<file path="src/rtl/bky_chain_loader.sv">
// Buckeye chain loader: buffers WORD_W-bit words in a FWFT FIFO and shifts NWORDS of them
// out serially on a divided shift clock, capturing the chain's return data into readback words.
module bky_chain_loader #(
   parameter int unsigned WORD_W     = 16,
   parameter int unsigned NWORDS     = 6,
   parameter int unsigned DEPTH_LOG2 = 6,
   parameter int unsigned DIV        = 20,
   parameter int unsigned LSB_FIRST  = 1
) (
   input  logic                  CLK40,
   input  logic                  RST_N,
   input  logic                  WR_EN,
   input  logic [WORD_W-1:0]     WR_DATA,
   input  logic                  START,
   input  logic                  CLR_DONE,
   input  logic                  SDIN,
   output logic                  SHCK,
   output logic                  SHCK_ENA,
   output logic                  SDATA,
   output logic                  BUSY,
   output logic                  DONE,
   output logic                  UNDERRUN,
   output logic                  OVERFLOW,
   output logic                  FULL,
   output logic                  EMPTY,
   output logic [DEPTH_LOG2:0]   WCNT,
   output logic [WORD_W-1:0]     RB_DATA,
   output logic                  RB_VALID
);

   localparam int unsigned DEPTH = 2 ** DEPTH_LOG2;
   localparam int unsigned CNT_W = DEPTH_LOG2 + 1;
   localparam int unsigned DIV_W = $clog2(DIV + 1);
   localparam int unsigned BIT_W = $clog2(WORD_W);
   localparam int unsigned WC_W  = $clog2(NWORDS + 1);

   typedef enum logic [1:0] {S_IDLE, S_LOAD, S_SHIFT, S_FINISH} state_t;

   state_t                  state_q, state_d;
   logic [WORD_W-1:0]       mem [DEPTH];
   logic [DEPTH_LOG2-1:0]   wr_ptr_q, wr_ptr_d, rd_ptr_q, rd_ptr_d;
   logic [CNT_W-1:0]        wcnt_d;
   logic [DIV_W-1:0]        div_q, div_d;
   logic [BIT_W-1:0]        bit_q, bit_d;
   logic [WC_W-1:0]         word_q, word_d, word_inc;
   logic [WORD_W-1:0]       sh_q, sh_d, rb_sh_q, rb_sh_d, rb_data_d, head_c;
   logic                    push_c, pop_c;
   logic                    shck_d, sdata_d, done_d, underrun_d, overflow_d, rb_valid_d;
   logic                    full_d, empty_d, shck_ena_d, busy_d;

   assign head_c   = mem[rd_ptr_q];
   assign push_c   = WR_EN && !FULL;
   assign word_inc = word_q + WC_W'(1);

   // FIFO storage carries no reset; occupancy is defined solely by the pointers and count
   always_ff @(posedge CLK40) begin
      if (push_c) mem[wr_ptr_q] <= WR_DATA;
   end

   always_comb begin
      state_d    = state_q;
      div_d      = div_q;
      bit_d      = bit_q;
      word_d     = word_q;
      sh_d       = sh_q;
      rb_sh_d    = rb_sh_q;
      rb_data_d  = RB_DATA;
      rb_valid_d = 1'b0;
      sdata_d    = SDATA;
      shck_d     = SHCK;
      done_d     = DONE;
      underrun_d = UNDERRUN;
      overflow_d = OVERFLOW || (WR_EN && FULL);
      pop_c      = 1'b0;

      if (CLR_DONE) done_d = 1'b0;

      case (state_q)
         S_IDLE: begin
            if (START) begin
               if (WCNT >= CNT_W'(NWORDS)) begin
                  state_d = S_LOAD;
                  done_d  = 1'b0;
               end else begin
                  underrun_d = 1'b1;
               end
            end
         end
         S_LOAD: begin
            pop_c   = 1'b1;
            sh_d    = head_c;
            div_d   = '0;
            bit_d   = '0;
            shck_d  = 1'b0;
            sdata_d = (LSB_FIRST != 0) ? head_c[0] : head_c[WORD_W-1];
            state_d = S_SHIFT;
         end
         S_SHIFT: begin
            if (div_q == DIV_W'(DIV - 1)) begin
               div_d = '0;
               if (!SHCK) begin
                  // rising SHCK: capture the chain's return bit
                  shck_d = 1'b1;
                  if (LSB_FIRST != 0) rb_sh_d = {SDIN, rb_sh_q[WORD_W-1:1]};
                  else                rb_sh_d = {rb_sh_q[WORD_W-2:0], SDIN};
               end else begin
                  shck_d = 1'b0;
                  if (bit_q == BIT_W'(WORD_W - 1)) begin
                     rb_data_d  = rb_sh_q;
                     rb_valid_d = 1'b1;
                     word_d     = word_inc;
                     state_d    = (word_inc == WC_W'(NWORDS)) ? S_FINISH : S_LOAD;
                  end else begin
                     bit_d = bit_q + BIT_W'(1);
                     if (LSB_FIRST != 0) begin
                        sh_d    = sh_q >> 1;
                        sdata_d = sh_q[1];
                     end else begin
                        sh_d    = sh_q << 1;
                        sdata_d = sh_q[WORD_W-2];
                     end
                  end
               end
            end else begin
               div_d = div_q + DIV_W'(1);
            end
         end
         S_FINISH: begin
            done_d  = 1'b1;
            word_d  = '0;
            state_d = S_IDLE;
         end
         default: state_d = S_IDLE;
      endcase

      wr_ptr_d = push_c ? wr_ptr_q + DEPTH_LOG2'(1) : wr_ptr_q;
      rd_ptr_d = pop_c  ? rd_ptr_q + DEPTH_LOG2'(1) : rd_ptr_q;
      case ({push_c, pop_c})
         2'b10:   wcnt_d = WCNT + CNT_W'(1);
         2'b01:   wcnt_d = WCNT - CNT_W'(1);
         default: wcnt_d = WCNT;
      endcase
      full_d     = (wcnt_d == CNT_W'(DEPTH));
      empty_d    = (wcnt_d == '0);
      shck_ena_d = (state_d == S_SHIFT);
      busy_d     = (state_d != S_IDLE);
   end

   always_ff @(posedge CLK40 or negedge RST_N) begin
      if (!RST_N) begin
         state_q  <= S_IDLE;
         wr_ptr_q <= '0;
         rd_ptr_q <= '0;
         WCNT     <= '0;
         FULL     <= 1'b0;
         EMPTY    <= 1'b1;
         div_q    <= '0;
         bit_q    <= '0;
         word_q   <= '0;
         sh_q     <= '0;
         rb_sh_q  <= '0;
         RB_DATA  <= '0;
         RB_VALID <= 1'b0;
         SDATA    <= 1'b0;
         SHCK     <= 1'b0;
         SHCK_ENA <= 1'b0;
         BUSY     <= 1'b0;
         DONE     <= 1'b0;
         UNDERRUN <= 1'b0;
         OVERFLOW <= 1'b0;
      end else begin
         state_q  <= state_d;
         wr_ptr_q <= wr_ptr_d;
         rd_ptr_q <= rd_ptr_d;
         WCNT     <= wcnt_d;
         FULL     <= full_d;
         EMPTY    <= empty_d;
         div_q    <= div_d;
         bit_q    <= bit_d;
         word_q   <= word_d;
         sh_q     <= sh_d;
         rb_sh_q  <= rb_sh_d;
         RB_DATA  <= rb_data_d;
         RB_VALID <= rb_valid_d;
         SDATA    <= sdata_d;
         SHCK     <= shck_d;
         SHCK_ENA <= shck_ena_d;
         BUSY     <= busy_d;
         DONE     <= done_d;
         UNDERRUN <= underrun_d;
         OVERFLOW <= overflow_d;
      end
   end

endmodule

</file>
<file path="config.mk">
export PLATFORM = asap7
export DESIGN_NAME = bky_chain_loader
export DESIGN_NICKNAME = d
export VERILOG_FILES = /design/src/rtl/bky_chain_loader.sv
export SDC_FILE = /design/constraint.sdc
export NUM_CORES = 1
export LEC_CHECK = 0
export BUFFER_PORTS_ARGS = -buffer_cell BUFx2_ASAP7_75t_R
export CORE_AREA = 1 1 36.1 36.3
export CORNER = BC
export DETAILED_ROUTE_END_ITERATION = 7
export DIE_AREA = 0 0 37.1 37.3
export MAX_ROUTING_LAYER = M5
export PLACE_DENSITY = 0.88
export SYNTH_ARGS = -nofsm -noshare
export SYNTH_HDL_FRONTEND = slang
export SYNTH_SLANG_ARGS = --single-unit
</file>
<file path="constraint.sdc">
# times in ps, capacitances in fF
create_clock -name CLK40 -period 640 [get_ports CLK40]
set_input_delay 32 -clock CLK40 [delete_from_list [all_inputs] [get_ports CLK40]]
set_output_delay 32 -clock CLK40 [all_outputs]
set_load 2 [all_outputs]
</file>
After elaboration in Yosys (flattened, before gate mapping)
Memories as Yosys holds them, arrays and structs flattened. Cells that the tools add are included.

Register bits: 91. RAM bits: 1024. Input port bits: 22. Output and inout bits: 33. Word-level logic and storage cells: 100. Memories: 1.

Memory list: mem (depth 64, bits a word 16, read ports 1, clocked after memory_dff 0, wr ports 1, RTL line 40) `logic [WORD_W-1:0] mem [DEPTH];`.

Add/sub/neg operators: 7. $lt $le $gt $ge: 1. Eq/ne operators: 14. Muxes and demuxes: 40. Bitwise gates (word level): 2. Reduce and logical (&&, ||, !) cells: 15.

Operator list (count): 2-to-1 mux 16 bit (3); case mux 16 bit (2 select lines) (1); 2-to-1 mux 1 bit (15); case mux 7 bit (2 select lines) (1); adder 6 x 1 -> 6 bit (second input constant) (2); 2-to-1 mux 2 bit (6); 2-to-1 mux 4 bit (3); AND reduction 4 bit (3); case mux 5 bit (2 select lines) (1); 2-to-1 mux 3 bit (3); equality test 2 bit (second input constant) (4); inequality test 2 bit (second input constant) (4); case mux 2 bit (4 select lines) (1); case mux 4 bit (2 select lines) (1); adder 7 x 1 -> 7 bit (second input constant) (1); equality test 7 bit (second input constant) (1); >= comparator 7 x 3 -> 1 bit (second input constant) (1); zero test 7 bit (1); subtractor 7 x 1 -> 7 bit (second input constant) (1); case mux 1 bit (2 select lines) (3); case mux 3 bit (2 select lines) (1); AND reduction 3 bit (2); nonzero test 2 bit (3); adder 5 x 1 -> 5 bit (second input constant) (1); 13 further kinds (16).

Logic depth before layout (Yosys ltp)
Gate-level depths: netlist (run 1).

Depth after elaboration: 8. Gate-level depth with buffers: 11. Gate-level depth less buffers: 10.

Least setup slack after synthesis (run 1)
OpenSTA, ideal clock, no wires.

Path kind: flip-flop to flip-flop. Start point: register state_q[1]. End point: register FULL. Library setup time: 14.9 ps. Arrival time: 254.0 ps. Data required time: 625.1 ps. Slack: 371.0 ps. Cell stages (with the launch flop): 11. Period minus slack after synthesis: 269.0 ps. Path through: DFFASRHQNx1 INVx1 OR3x1 INVx1 FAx1 NOR2x1 AND5x1 OR2x2 XNOR2x2 INVx1 AND4x1.

Longest elaborated chain between the ends: 5. Elaborated cells between the ends (all ways): 6. Classes of those cells: eq/ne (4); mux (2).

Ends and longest elaborated chain: start: declaration (RTL line 39) `state_t state_q, state_d;`; start signal: assignment (RTL line 172) `state_q <= state_d;`; equality test 2 x 1 -> 1 bit (*) (RTL line 78) `case (state_q)`; 2-to-1 mux 1 bit (*) (RTL line 78); equality test 2 x 1 -> 1 bit or equality test 2 bit (tied branches) (RTL line 138) `case ({push_c, pop_c})`; case mux 7 bit (2 select lines) (*) (RTL line 138); net wcnt_d[6] (RTL line 42) `logic [CNT_W-1:0] wcnt_d;`; equality test 7 bit (*) (RTL line 143) `full_d = (wcnt_d == CNT_W'(DEPTH));`; net full_d (RTL line 49) `logic full_d, empty_d, shck_ena_d, busy_d;`; end signal: assignment (RTL line 176) `FULL <= full_d;`; end: declaration (RTL line 24) `output logic FULL,`.

The timed path passes the listed nets; every way through them passes the cells marked *. A chain may end at the register's enable or synchronous reset.

Worst setup path in the final report (run 1)
Start point: register rd_ptr_q[0]. End point: register sh_q[10].

Longest elaborated chain between the ends: 2.

Ends and longest elaborated chain: start: declaration (RTL line 41) `logic [DEPTH_LOG2-1:0] wr_ptr_q, wr_ptr_d, rd_ptr_q, rd_ptr_d;`; start signal: assignment (RTL line 174) `rd_ptr_q <= rd_ptr_d;`; memory (64 x 16 bit); case mux 16 bit (2 select lines) (RTL line 78); end signal: assignment (RTL line 160) `sh_q <= '0;`; end signal: assignment (RTL line 181) `sh_q <= sh_d;`; end: declaration (RTL line 46) `logic [WORD_W-1:0] sh_q, sh_d, rb_sh_q, rb_sh_d, rb_data_d, head_c;`.

Every way passes these cells.

==> impl_results.md, run 1 <==
* Chip height at 37.3 um
* Area of the multi-input gates at 355 um^2
* Final instance area at 743 um^2
* Die area at 1380 um^2
* Routability cong. at 0.653
* Status: finished, violations left
* Area delta synth->final at 1.36%
* Async SR Flop Fraction at 8.08%
* Pwr/cell area at 13500 nW/um^2
* WP data required at 705 ps
* Failing checks: slew limit
* Final slew viol count at 12
* Nets at 5362
* Synth top cells by count: AO21x1 (1370), DFFHQNx1 (1024), NOR2x1 (1020)
* Register area share after synthesis at 45.4%
* Num ports at 55
* Area occupied by registers at 333 um^2
* Buf/Inv on CP at 2
* #FFs+latches synth at 1114
* Reg-to-reg startpoint: rd_ptr_q[0]
* DR vias at 48600
* 1st-pass router iterations at 7
* Final worst-path cycle share at 72.6%
* WL final at 15500 um
* Core Region at 1230 um^2
* Total grt overflow at 0
* FP Rows at 130
* Cells after synthesis at 5606
* Hold path depth at 3
* Post-synthesis cell area at 733 um^2
* Final setup vio count at 0
* Routed Antenna Nets at 0
* Largest stage delay, worst path at 95 ps
* CP Capture Type: flop
* Post-synth top flop: DFFHQNx1
* Setup Crit Path Kind: flop to flop
* N_diodes at 0
* Fillers at 5631
* DRC at 0
* Final hold vios at 0
* R2r setup slk at 175 ps
* Critical-path top delay cell: DFFASRHQNx1
* Worst VDD drop at 0.00451 V
* RSZ-0062 raised after global routing: no
* Synth cell types at 37
* Reg2Reg Depth at 8
* TritonCTS Sinks at 1114
* Iteration-0 DRC Markers at 1117
* Tightest Pin Transition at 323 ps
* Syn. warnings at 1
* Setup TNS at 0 ps
* Worst skew pair latency at 86 ps
* CTS buffer count at 53
* Pwr Total at 10.0 mW
* Clk buf depth at 3
* Routed len/inst at 2.72 um
* Critical Path Start Type: flop
* Total GRT Usage at 17.0%
* Reg2reg end: sh_q[10]
* Min cycle time layout at 465 ps
* Max Cap Violations at 0
* Number of port buffers at 54
* Avg Vias per Cell at 8.50
* Global-route wire length before repair at 23600 um
* Largest net degree at the start of global routing at 162
* Vias in the first global route at 43200
* Leakage at 470 nW
* Placed Area at 716 um^2
* Hold WC Path Type: input port to flop
* Normalized max-slew margin at -1.09%
* Starting Density at 59.6%
* Min-Delay Startpoint: WR_DATA[15]
* Chip width at 37.1 um
* Mean Syn Cell Area at 0.131 um^2
* Clock Pin Slew Worst Setup and Hold Paths at 16 ps
* FMAX at 2150 MHz
* Area leader, netlist: DFFHQNx1
* Max FO, Critical Path at 127
* Top-count cell post-synth: AO21x1
* Synth area leaders: DFFHQNx1 (41%), AO21x1 (16%), NOR2x1 (12%)
* Clock skew at 11.3 ps
* Post-layout util at 60.4%
* WP data arrival at 529 ps
* Root Driver: BUFx8
* Synth top area share at 40.7%
* TritonCTS clock tree: built
* DP HPWL at 8780 um
* Critical-path cell list: INVx6, BUFx6f, AO21x1, AO22x1, AO221x1, OA211x2, OR3x1, NAND3x1
* # H-tree levels at 2
* Layout cell share with drive strength beyond 1 at 19.6%
* Hold Path Sink: mem[17][15]
* CP delay by family, top: buffers and inverters
## area by class of cell
cell class | count | share of cell area, %
multi-input combinational | 3811 | 47.7
sequential | 1114 | 44.8
clock buffer | 83 | 3.24
timing repair buffer | 120 | 1.36
tap | 326 | 1.28
inverter | 149 | 0.887
tie | 90 | 0.530
clock inverter | 17 | 0.224
## repair_timing
action / CTS / global route
gates resized for setup: 0 / 0
setup buffers: 0 / 0
setup endpoints to repair: 0 / 0
endpoints found under the hold margin: 65 / 1
hold buffers: 21 / 1
## per-layer routing
layer / vias up / GRT usage, % / wire length, um
M6: 0 / - / 0
M5: 0 / 2.02 / 350
M3: 3732 / 26.9 / 7490
M2: 26400 / 31.6 / 5370
M7: - / - / 0
M1: 18200 / - / -
M4: 275 / 3.13 / 2300
## tightest hold or removal path, stage by stage
cell	delay, ps
BUFx2	10
BUFx3	25
AO21x1	31
## cell families (layout without fill, tap and decap cells)
| group | count (synthesis) | count (layout) | synth area share (%) |
|---|---|---|---|
| simple gates | 1899 | 1899 | 22.9 |
| compound gates | 1892 | 1892 | 25.0 |
| flops | 1114 | 1114 | 45.4 |
| buf+inv | 680 | 369 | 6.27 |
| xor+xnor | 19 | 19 | 0.416 |
| fa+ha+maj | 1 | 1 | 0.0278 |
| other cells | 1 | 90 | 0.00596 |
## cells in the final DEF (no fill, tap or decap), types with 32 or more instances in the layout
cell type / netlist / layout
AND2x2: 421 / 421
AND3x1: 38 / 38
AO21x1: 1370 / 1370
AO221x1: 44 / 44
AO22x1: 113 / 113
BUFx16f: 0 / 50
BUFx2: 504 / 77
BUFx3: 21 / 32
DFFASRHQNx1: 90 / 90
DFFHQNx1: 1024 / 1024
INVx1: 148 / 149
NAND2x1: 142 / 142
NOR2x1: 1020 / 1019
OA211x2: 210 / 210
OA21x2: 86 / 86
OAI21x1: 34 / 34
OR2x2: 92 / 92
OR3x1: 98 / 98
OR4x1: 52 / 52
TIEHIx1: 1 / 90
## sequential cells by signal (all words and copies together), names as in the netlist, 2 cells and up
name      flops
mem        1024
RB_DATA      16
rb_sh_q      16
sh_q         16
WCNT          7
rd_ptr_q      6
wr_ptr_q      6
div_q         5
bit_q         4
word_q        3
state_q       2
## where the power goes
part / switching [mW] / leakage, nW / total [mW] / internal, mW
Sequential: 0.750 / 149 / 5.21 / 4.46
Combinational: 1.06 / 296 / 2.78 / 1.72
Clock: 0.936 / 25.2 / 2.03 / 1.10
## stage by stage
step / setup WS, ps / hold slack (ps) / cells
final: 175 / 8.43 / 5710
after floorplan: 371 / 6.21 / 5695
after global placement: 224 / 37.1 / 5588
after CTS: 216 / 0.258 / 5709
after detailed placement: 225 / 37.8 / 5588
after global routing: 182 / 4.48 / 5710
## how the worst max path moves through the flow
stage	to	start	depth (start not counted)	slack, ps
floorplan	FULL	state_q[1]	10	371
global placement	sh_q[8]	rd_ptr_q[2]	8	224
detailed placement	sh_q[8]	rd_ptr_q[2]	8	225
CTS	sh_q[8]	rd_ptr_q[2]	8	216
global route	sh_q[10]	rd_ptr_q[0]	8	182
finish	sh_q[10]	rd_ptr_q[0]	8	175
(Power assumes the default switching activity.)
==> run 2: changes to the inputs <==
==> constraint.sdc (replaced) <==
# times in ps, capacitances in fF
create_clock -name CLK40 -period 470 [get_ports CLK40]
set_input_delay 23.5 -clock CLK40 [delete_from_list [all_inputs] [get_ports CLK40]]
set_output_delay 23.5 -clock CLK40 [all_outputs]
set_load 2 [all_outputs]
==> impl_results.md, run 2 (synthesized netlist as in run 1, its figures left out) <==
* Nets at 5405 (+0.80%)
* Fin Hold WS at 6.33 ps (-2.10 ps)
* Largest stage delay, worst path at 82 ps (-13 ps)
* Most frequent cells in the layout: AO21x1 (1370), DFFHQNx1 (1024), NOR2x1 (1019), AND2x2 (421), OA211x2 (210)
* Worst VDD drop at 0.00618 V (+37%)
* FP Rows at 130 (unchanged)
* WP data required at 536 ps (-169 ps)
* CTS buffer count at 53 (unchanged)
* Routed len/inst at 2.68 um (-1.3%)
* CP Capture Type: flop
* Post-Place Worst Slack at 105 ps (-120 ps)
* Final instance area at 744 um^2 (+0.11%)
* Cell Count, Final, Fillers Out at 5753 (+0.75%)
* Normalized max-slew margin at -16.7% (-16 points)
* Global-route wire length before repair at 23500 um (-0.35%)
* Failing checks: slew limit
* Final setup vio count at 0 (unchanged)
* Buf/Inv on CP at 1 (-1)
* Largest net degree at the start of global routing at 116 (-28%)
* Setup TNS at 0 ps (unchanged)
* TritonCTS Sinks at 1114 (unchanged)
* Starting Density at 59.6% (unchanged)
* Hold WC Path Type: input port to flop
* Max FFs per register at 1024 (unchanged)
* Layout cell share with drive strength beyond 1 at 20.2% (+0.66 points)
* Final worst slack at 22.7 ps (-153 ps)
* Placed Cells at 5610 (+0.39%)
* Critical-path top delay cell: DFFASRHQNx1
* Die area at 1380 um^2 (unchanged)
* Iteration-0 DRC Markers at 1366 (+22%)
* DP HPWL at 8910 um (+1.5%)
* Tightest Pin Transition at 374 ps (+50.1 ps)
* WP data arrival at 513 ps (-16 ps)
* Post-layout util at 60.5% (+0.066 points)
* Final slew viol count at 66 (+54)
* Min cycle time layout at 447 ps (-17.3 ps)
* Routability cong. at 0.638 (-2.3%)
* Worst skew pair latency at 88 ps (+2 ps)
* Pwr Total at 13.4 mW (+34%)
* DRC at 0 (unchanged)
* Num ports at 55 (unchanged)
* Avg Vias per Cell at 8.40 (-1.2%)
* FMAX at 2240 MHz (+3.9%)
* 1st-pass router iterations at 4 (-3)
* Placed Area at 718 um^2 (+0.32%)
* Area delta synth->final at 1.47%
* Final worst-path cycle share at 95.2% (+23 points)
* Routed Antenna Nets at 0 (unchanged)
* Status: finished, violations left
* Vias in the first global route at 42700 (-1.2%)
* Critical-path cell list: BUFx6f, AND2x2, AO21x1, AO22x1, OR4x1, OA211x2, OR3x1, NAND3x1
* Commonest non-fill, non-tap cell in the layout: AO21x1
* Final hold vios at 0 (unchanged)
* Total GRT Usage at 17.0% (-0.064 points)
* TritonCTS clock tree: built
* Chip width at 37.1 um (unchanged)
* Clock skew at 11.5 ps (+0.195 ps)
* Number of port buffers at 54 (unchanged)
* Pwr/cell area at 18000 nW/um^2 (+33%)
* Max FO, Critical Path at 110 (-13%)
* N_diodes at 0 (unchanged)
* # H-tree levels at 2 (unchanged)
* Setup Crit Path Kind: flop to flop
* Chip height at 37.3 um (unchanged)
* Critical Path Start Type: flop
* RSZ-0062 raised after global routing: no
* Core Region at 1230 um^2 (unchanged)
* Total grt overflow at 0 (unchanged)
* Reg with most FFs: mem
* Clk buf depth at 3 (unchanged)
* Root Driver: BUFx8
* Max Cap Violations at 0 (unchanged)
* CP delay by family, top: simple AND/OR/NAND/NOR gates
* WL final at 15400 um (-0.51%)
* DR vias at 48300 (-0.45%)
* Leakage at 471 nW (+0.13%)
* Clock Pin Slew Worst Setup and Hold Paths at 19 ps (+3 ps)
-- run 2: report_power, final --
| group | internal [mW] | switching [mW] | leakage, nW |
|---|---|---|---|
| registers | 6.08 | 1.02 | 149 |
| clock network | 1.27 | 1.25 | 21.8 |
| logic | 2.33 | 1.43 | 300 |
-- run 2: final cells by class --
| cell class | instances | area [um^2] |
|---|---|---|
| clock buffer | 78 | 20.7 |
| clock inverter | 22 | 2.11 |
| fill | 5580 | 486 |
| inverter | 149 | 6.59 |
| multi-input combinational | 3811 | 355 |
| sequential | 1114 | 333 |
| tap | 326 | 9.51 |
| tie | 90 | 3.94 |
| timing repair buffer | 163 | 13.9 |
-- run 2: repair_timing --
item	in CTS	in global routing
hold buffers	43	0
setup buffers	0	0
resized for setup	0	0
hold endpoints to repair	211	0
-- run 2: worst min-delay path, stage by stage --
cell	delay (ps)
BUFx2	10
BUFx2	37
OA21x2	27
-- run 2: path summary, 6_finish.rpt --
kind	depth (start not counted)	end	slack [ps]	from
setup / recovery	8	sh_q[0]	23	rd_ptr_q[0]
hold / removal	3	mem[63][12]	6	WR_DATA[12]
setup reg to reg	8	sh_q[0]	23	rd_ptr_q[0]
hold reg to reg	1	UNDERRUN	38	UNDERRUN
max in group asynchronous	8	WCNT[2]	374	RST_N
min in group asynchronous	8	EMPTY	21	RST_N
-- run 2: per-layer routing --
metal / up-vias / global-route usage, % / part of all wire (%) / routed length, um
M2: 26300 / 31.5 / 35 / 5340
M6: 0 / - / 0 / 0
M5: 0 / 1.76 / 1.9 / 286
M3: 3543 / 27.2 / 49 / 7570
M4: 230 / 2.86 / 15 / 2250
M7: - / - / 0 / 0
M1: 18300 / - / - / -
==> run 3: changes to the inputs <==
--- a/config.mk
+++ b/config.mk
@@ -6,10 +6,10 @@
 export NUM_CORES = 1
 export LEC_CHECK = 0
 export BUFFER_PORTS_ARGS = -buffer_cell BUFx2_ASAP7_75t_R
-export CORE_AREA = 1 1 36.1 36.3
+export CORE_AREA = 1.5 1.5 36.6 36.8
 export CORNER = BC
 export DETAILED_ROUTE_END_ITERATION = 7
-export DIE_AREA = 0 0 37.1 37.3
+export DIE_AREA = 0 0 38.1 38.3
 export MAX_ROUTING_LAYER = M5
 export PLACE_DENSITY = 0.88
 export SYNTH_ARGS = -nofsm -noshare
==> impl_results.md, run 3 (synthesized netlist as in run 1, its figures left out) <==
* R2r setup slk at 61 ps (+38 ps)
* Pwr/cell area at 17900 nW/um^2 (-0.31%)
* Comb power frac at 28.2% (about the same)
* 1st-pass router iterations at 4 (unchanged)
* WL final at 15400 um (-0.49%)
* Failing checks: slew limit
* Clock skew at 10.5 ps (-1.04 ps)
* Min cycle time layout at 409 ps (-38.0 ps)
* Post-cts resize count at 0 (unchanged)
* Register share of total power at 53.2% (+0.2 points)
* Worst setup path startpoint: rd_ptr_q[0]
* DRC at 0 (unchanged)
* Max Cap Violations at 0 (unchanged)
* Area delta synth->final at 1.43% (about the same)
* Normalized max-slew margin at -14.7% (+2.0 points)
* DR vias at 48400 (+0.15%)
* Routed len/inst at 2.67 um (-0.43%)
* TritonCTS Sinks at 1114 (unchanged)
* Root Driver: BUFx8
* Chip width at 38.1 um (+2.7%)
* Setup TNS at 0 ps (unchanged)
* Final worst-path cycle share at 87.1% (-8.1 points)
* Max FO, Critical Path at 105 (-4.5%)
* P_sw at 3.69 mW (-0.44%)
* Chip height at 38.3 um (+2.7%)
* Worst VDD drop at 0.00681 V (+10%)
* Total GRT Usage at 15.9% (-1.0 points)
* Leakage at 472 nW (+0.12%)
* Tightest Pin Transition at 367 ps (-6.50 ps)
* Placed Cells at 5615 (+0.089%)
* Number of port buffers at 54 (unchanged)
* RSZ-0062 raised after global routing: no
* WP data required at 534 ps (about the same)
* Reg with most FFs: mem
* Num ports at 55 (unchanged)
* WP data arrival at 474 ps (-39 ps)
* Total grt overflow at 0 (unchanged)
* Worst skew pair latency at 85 ps (-3 ps)
* TritonCTS clock tree: built
* Setup repair bufs after CTS at 0 (unchanged)
* Reg2Reg Depth at 9 (+1)
* DP HPWL at 8810 um (-1.1%)
* Layout cell share with drive strength beyond 1 at 20.1% (-0.081 points)
* Pint at 9.65 mW (-0.32%)
* Iteration-0 DRC Markers at 1433 (+4.9%)
* Final setup vio count at 0 (unchanged)
* Routability cong. at 0.646 (+1.2%)
* Commonest non-fill, non-tap cell in the layout: AO21x1
* Max FFs per register at 1024 (unchanged)
* Setup Crit Path Kind: flop to flop
* Clk buf depth at 3 (unchanged)
* Largest net degree at the start of global routing at 106 (-8.6%)
* FP Rows at 130 (unchanged)
* CP Capture Type: flop
* Cell Count, Final, Fillers Out at 5750 (-0.052%)
* Switching fraction of total power at 27.7% (about the same)
* Global-route wire length before repair at 23300 um (-0.59%)
* Vias in the first global route at 43000 (+0.69%)
* Most frequent cells in the layout: AO21x1 (1370), DFFHQNx1 (1024), NOR2x1 (1019), AND2x2 (421), OA211x2 (210)
* Critical Path Start Type: flop
* Clock Pin Slew Worst Setup and Hold Paths at 15 ps (-4 ps)
* Reg-to-reg startpoint: rd_ptr_q[0]
* Share of power burned in the clock network at 18.6% (-0.2 points)
* N_diodes at 0 (unchanged)
* FMAX at 2440 MHz (+9.3%)
* Starting Density at 59.6% (unchanged)
* Hold WC Path Type: input port to flop
* Status: finished, violations left
* CP Capture Point: sh_q[14]
* Final slew viol count at 46 (-30%)
* CTS buffer count at 53 (unchanged)
* Final hold vios at 0 (unchanged)
* Reg2reg end: sh_q[14]
* Avg Vias per Cell at 8.42 (+0.20%)
* # H-tree levels at 2 (unchanged)
* Core Region at 1230 um^2 (unchanged)
* Routed Antenna Nets at 0 (unchanged)
* Post-CTS Hold Buffers at 41 (-4.7%)
* Nets at 5408 (+0.056%)
* Die area at 1460 um^2 (+5.4%)
## run 3: cell count changes in the layout (fill, tap and decap cells not counted), sizes merged
cell  change
BUF       +2
INV       -5
## run 3: routing by layer
layer,share of wire (%),track usage [%],wire length (um)
M5,1.6,1.40,243
M6,0,-,0
M7,0,-,0
M2,35,29.9,5400
M4,14,2.75,2190
M3,49,25.5,7540
## run 3: worst min-delay path by stage
stage	start	endpoint	slack, ps	depth (start not counted)
4_1_cts	WR_DATA[10]	mem[58][10]	1	2
5_1_grt	WR_DATA[10]	mem[58][10]	1	2
2_1_floorplan	RST_N	EMPTY	-2	0
3_3_place_gp	UNDERRUN	UNDERRUN	37	1
3_5_place_dp	UNDERRUN	UNDERRUN	38	1
6_report	WR_DATA[5]	mem[26][5]	0.6	2
## run 3: power by group through the flow
stage,sequential [mW],clock [mW],combinational (mW)
after floorplan,7.10,0,3.51
after global placement,7.20,0,3.65
after detailed placement,7.21,0,3.70
after CTS,7.09,2.47,3.74
after global routing,7.16,2.56,3.92
final,7.09,2.48,3.76
## run 3: cell type report
class / instances / area [um^2]
clock inverter: 17 / 1.57
inverter: 149 / 6.59
tap: 326 / 9.51
tie: 90 / 3.94
sequential: 1114 / 333
multi-input combinational: 3811 / 355
timing repair buffer: 166 / 14.5
fill: 5587 / 486
clock buffer: 77 / 20.3
## run 3: through the flow
step	hold slack, ps	worst slack (ps)	cell area, um^2	power, mW	util [%]
after CTS	1.09	114	744	13.3	60.5
final	0.604	60.7	744	13.3	60.5
after floorplan	-2.29	201	737	10.6	-
after global routing	1.32	98.7	744	13.6	60.5
after global placement	37.1	127	719	10.9	58.4
after detailed placement	38.4	125	719	10.9	58.4
## run 3: worst max-delay path, cell delays in order, from the launching register on
cell and delay [ps]:
DFFASRHQNx1 44, BUFx3 25, BUFx6f 27, AND2x2 57
AO21x1 16, AO22x1 21, AO221x1 25, OA211x2 26
OR3x1 28, NAND3x1 12
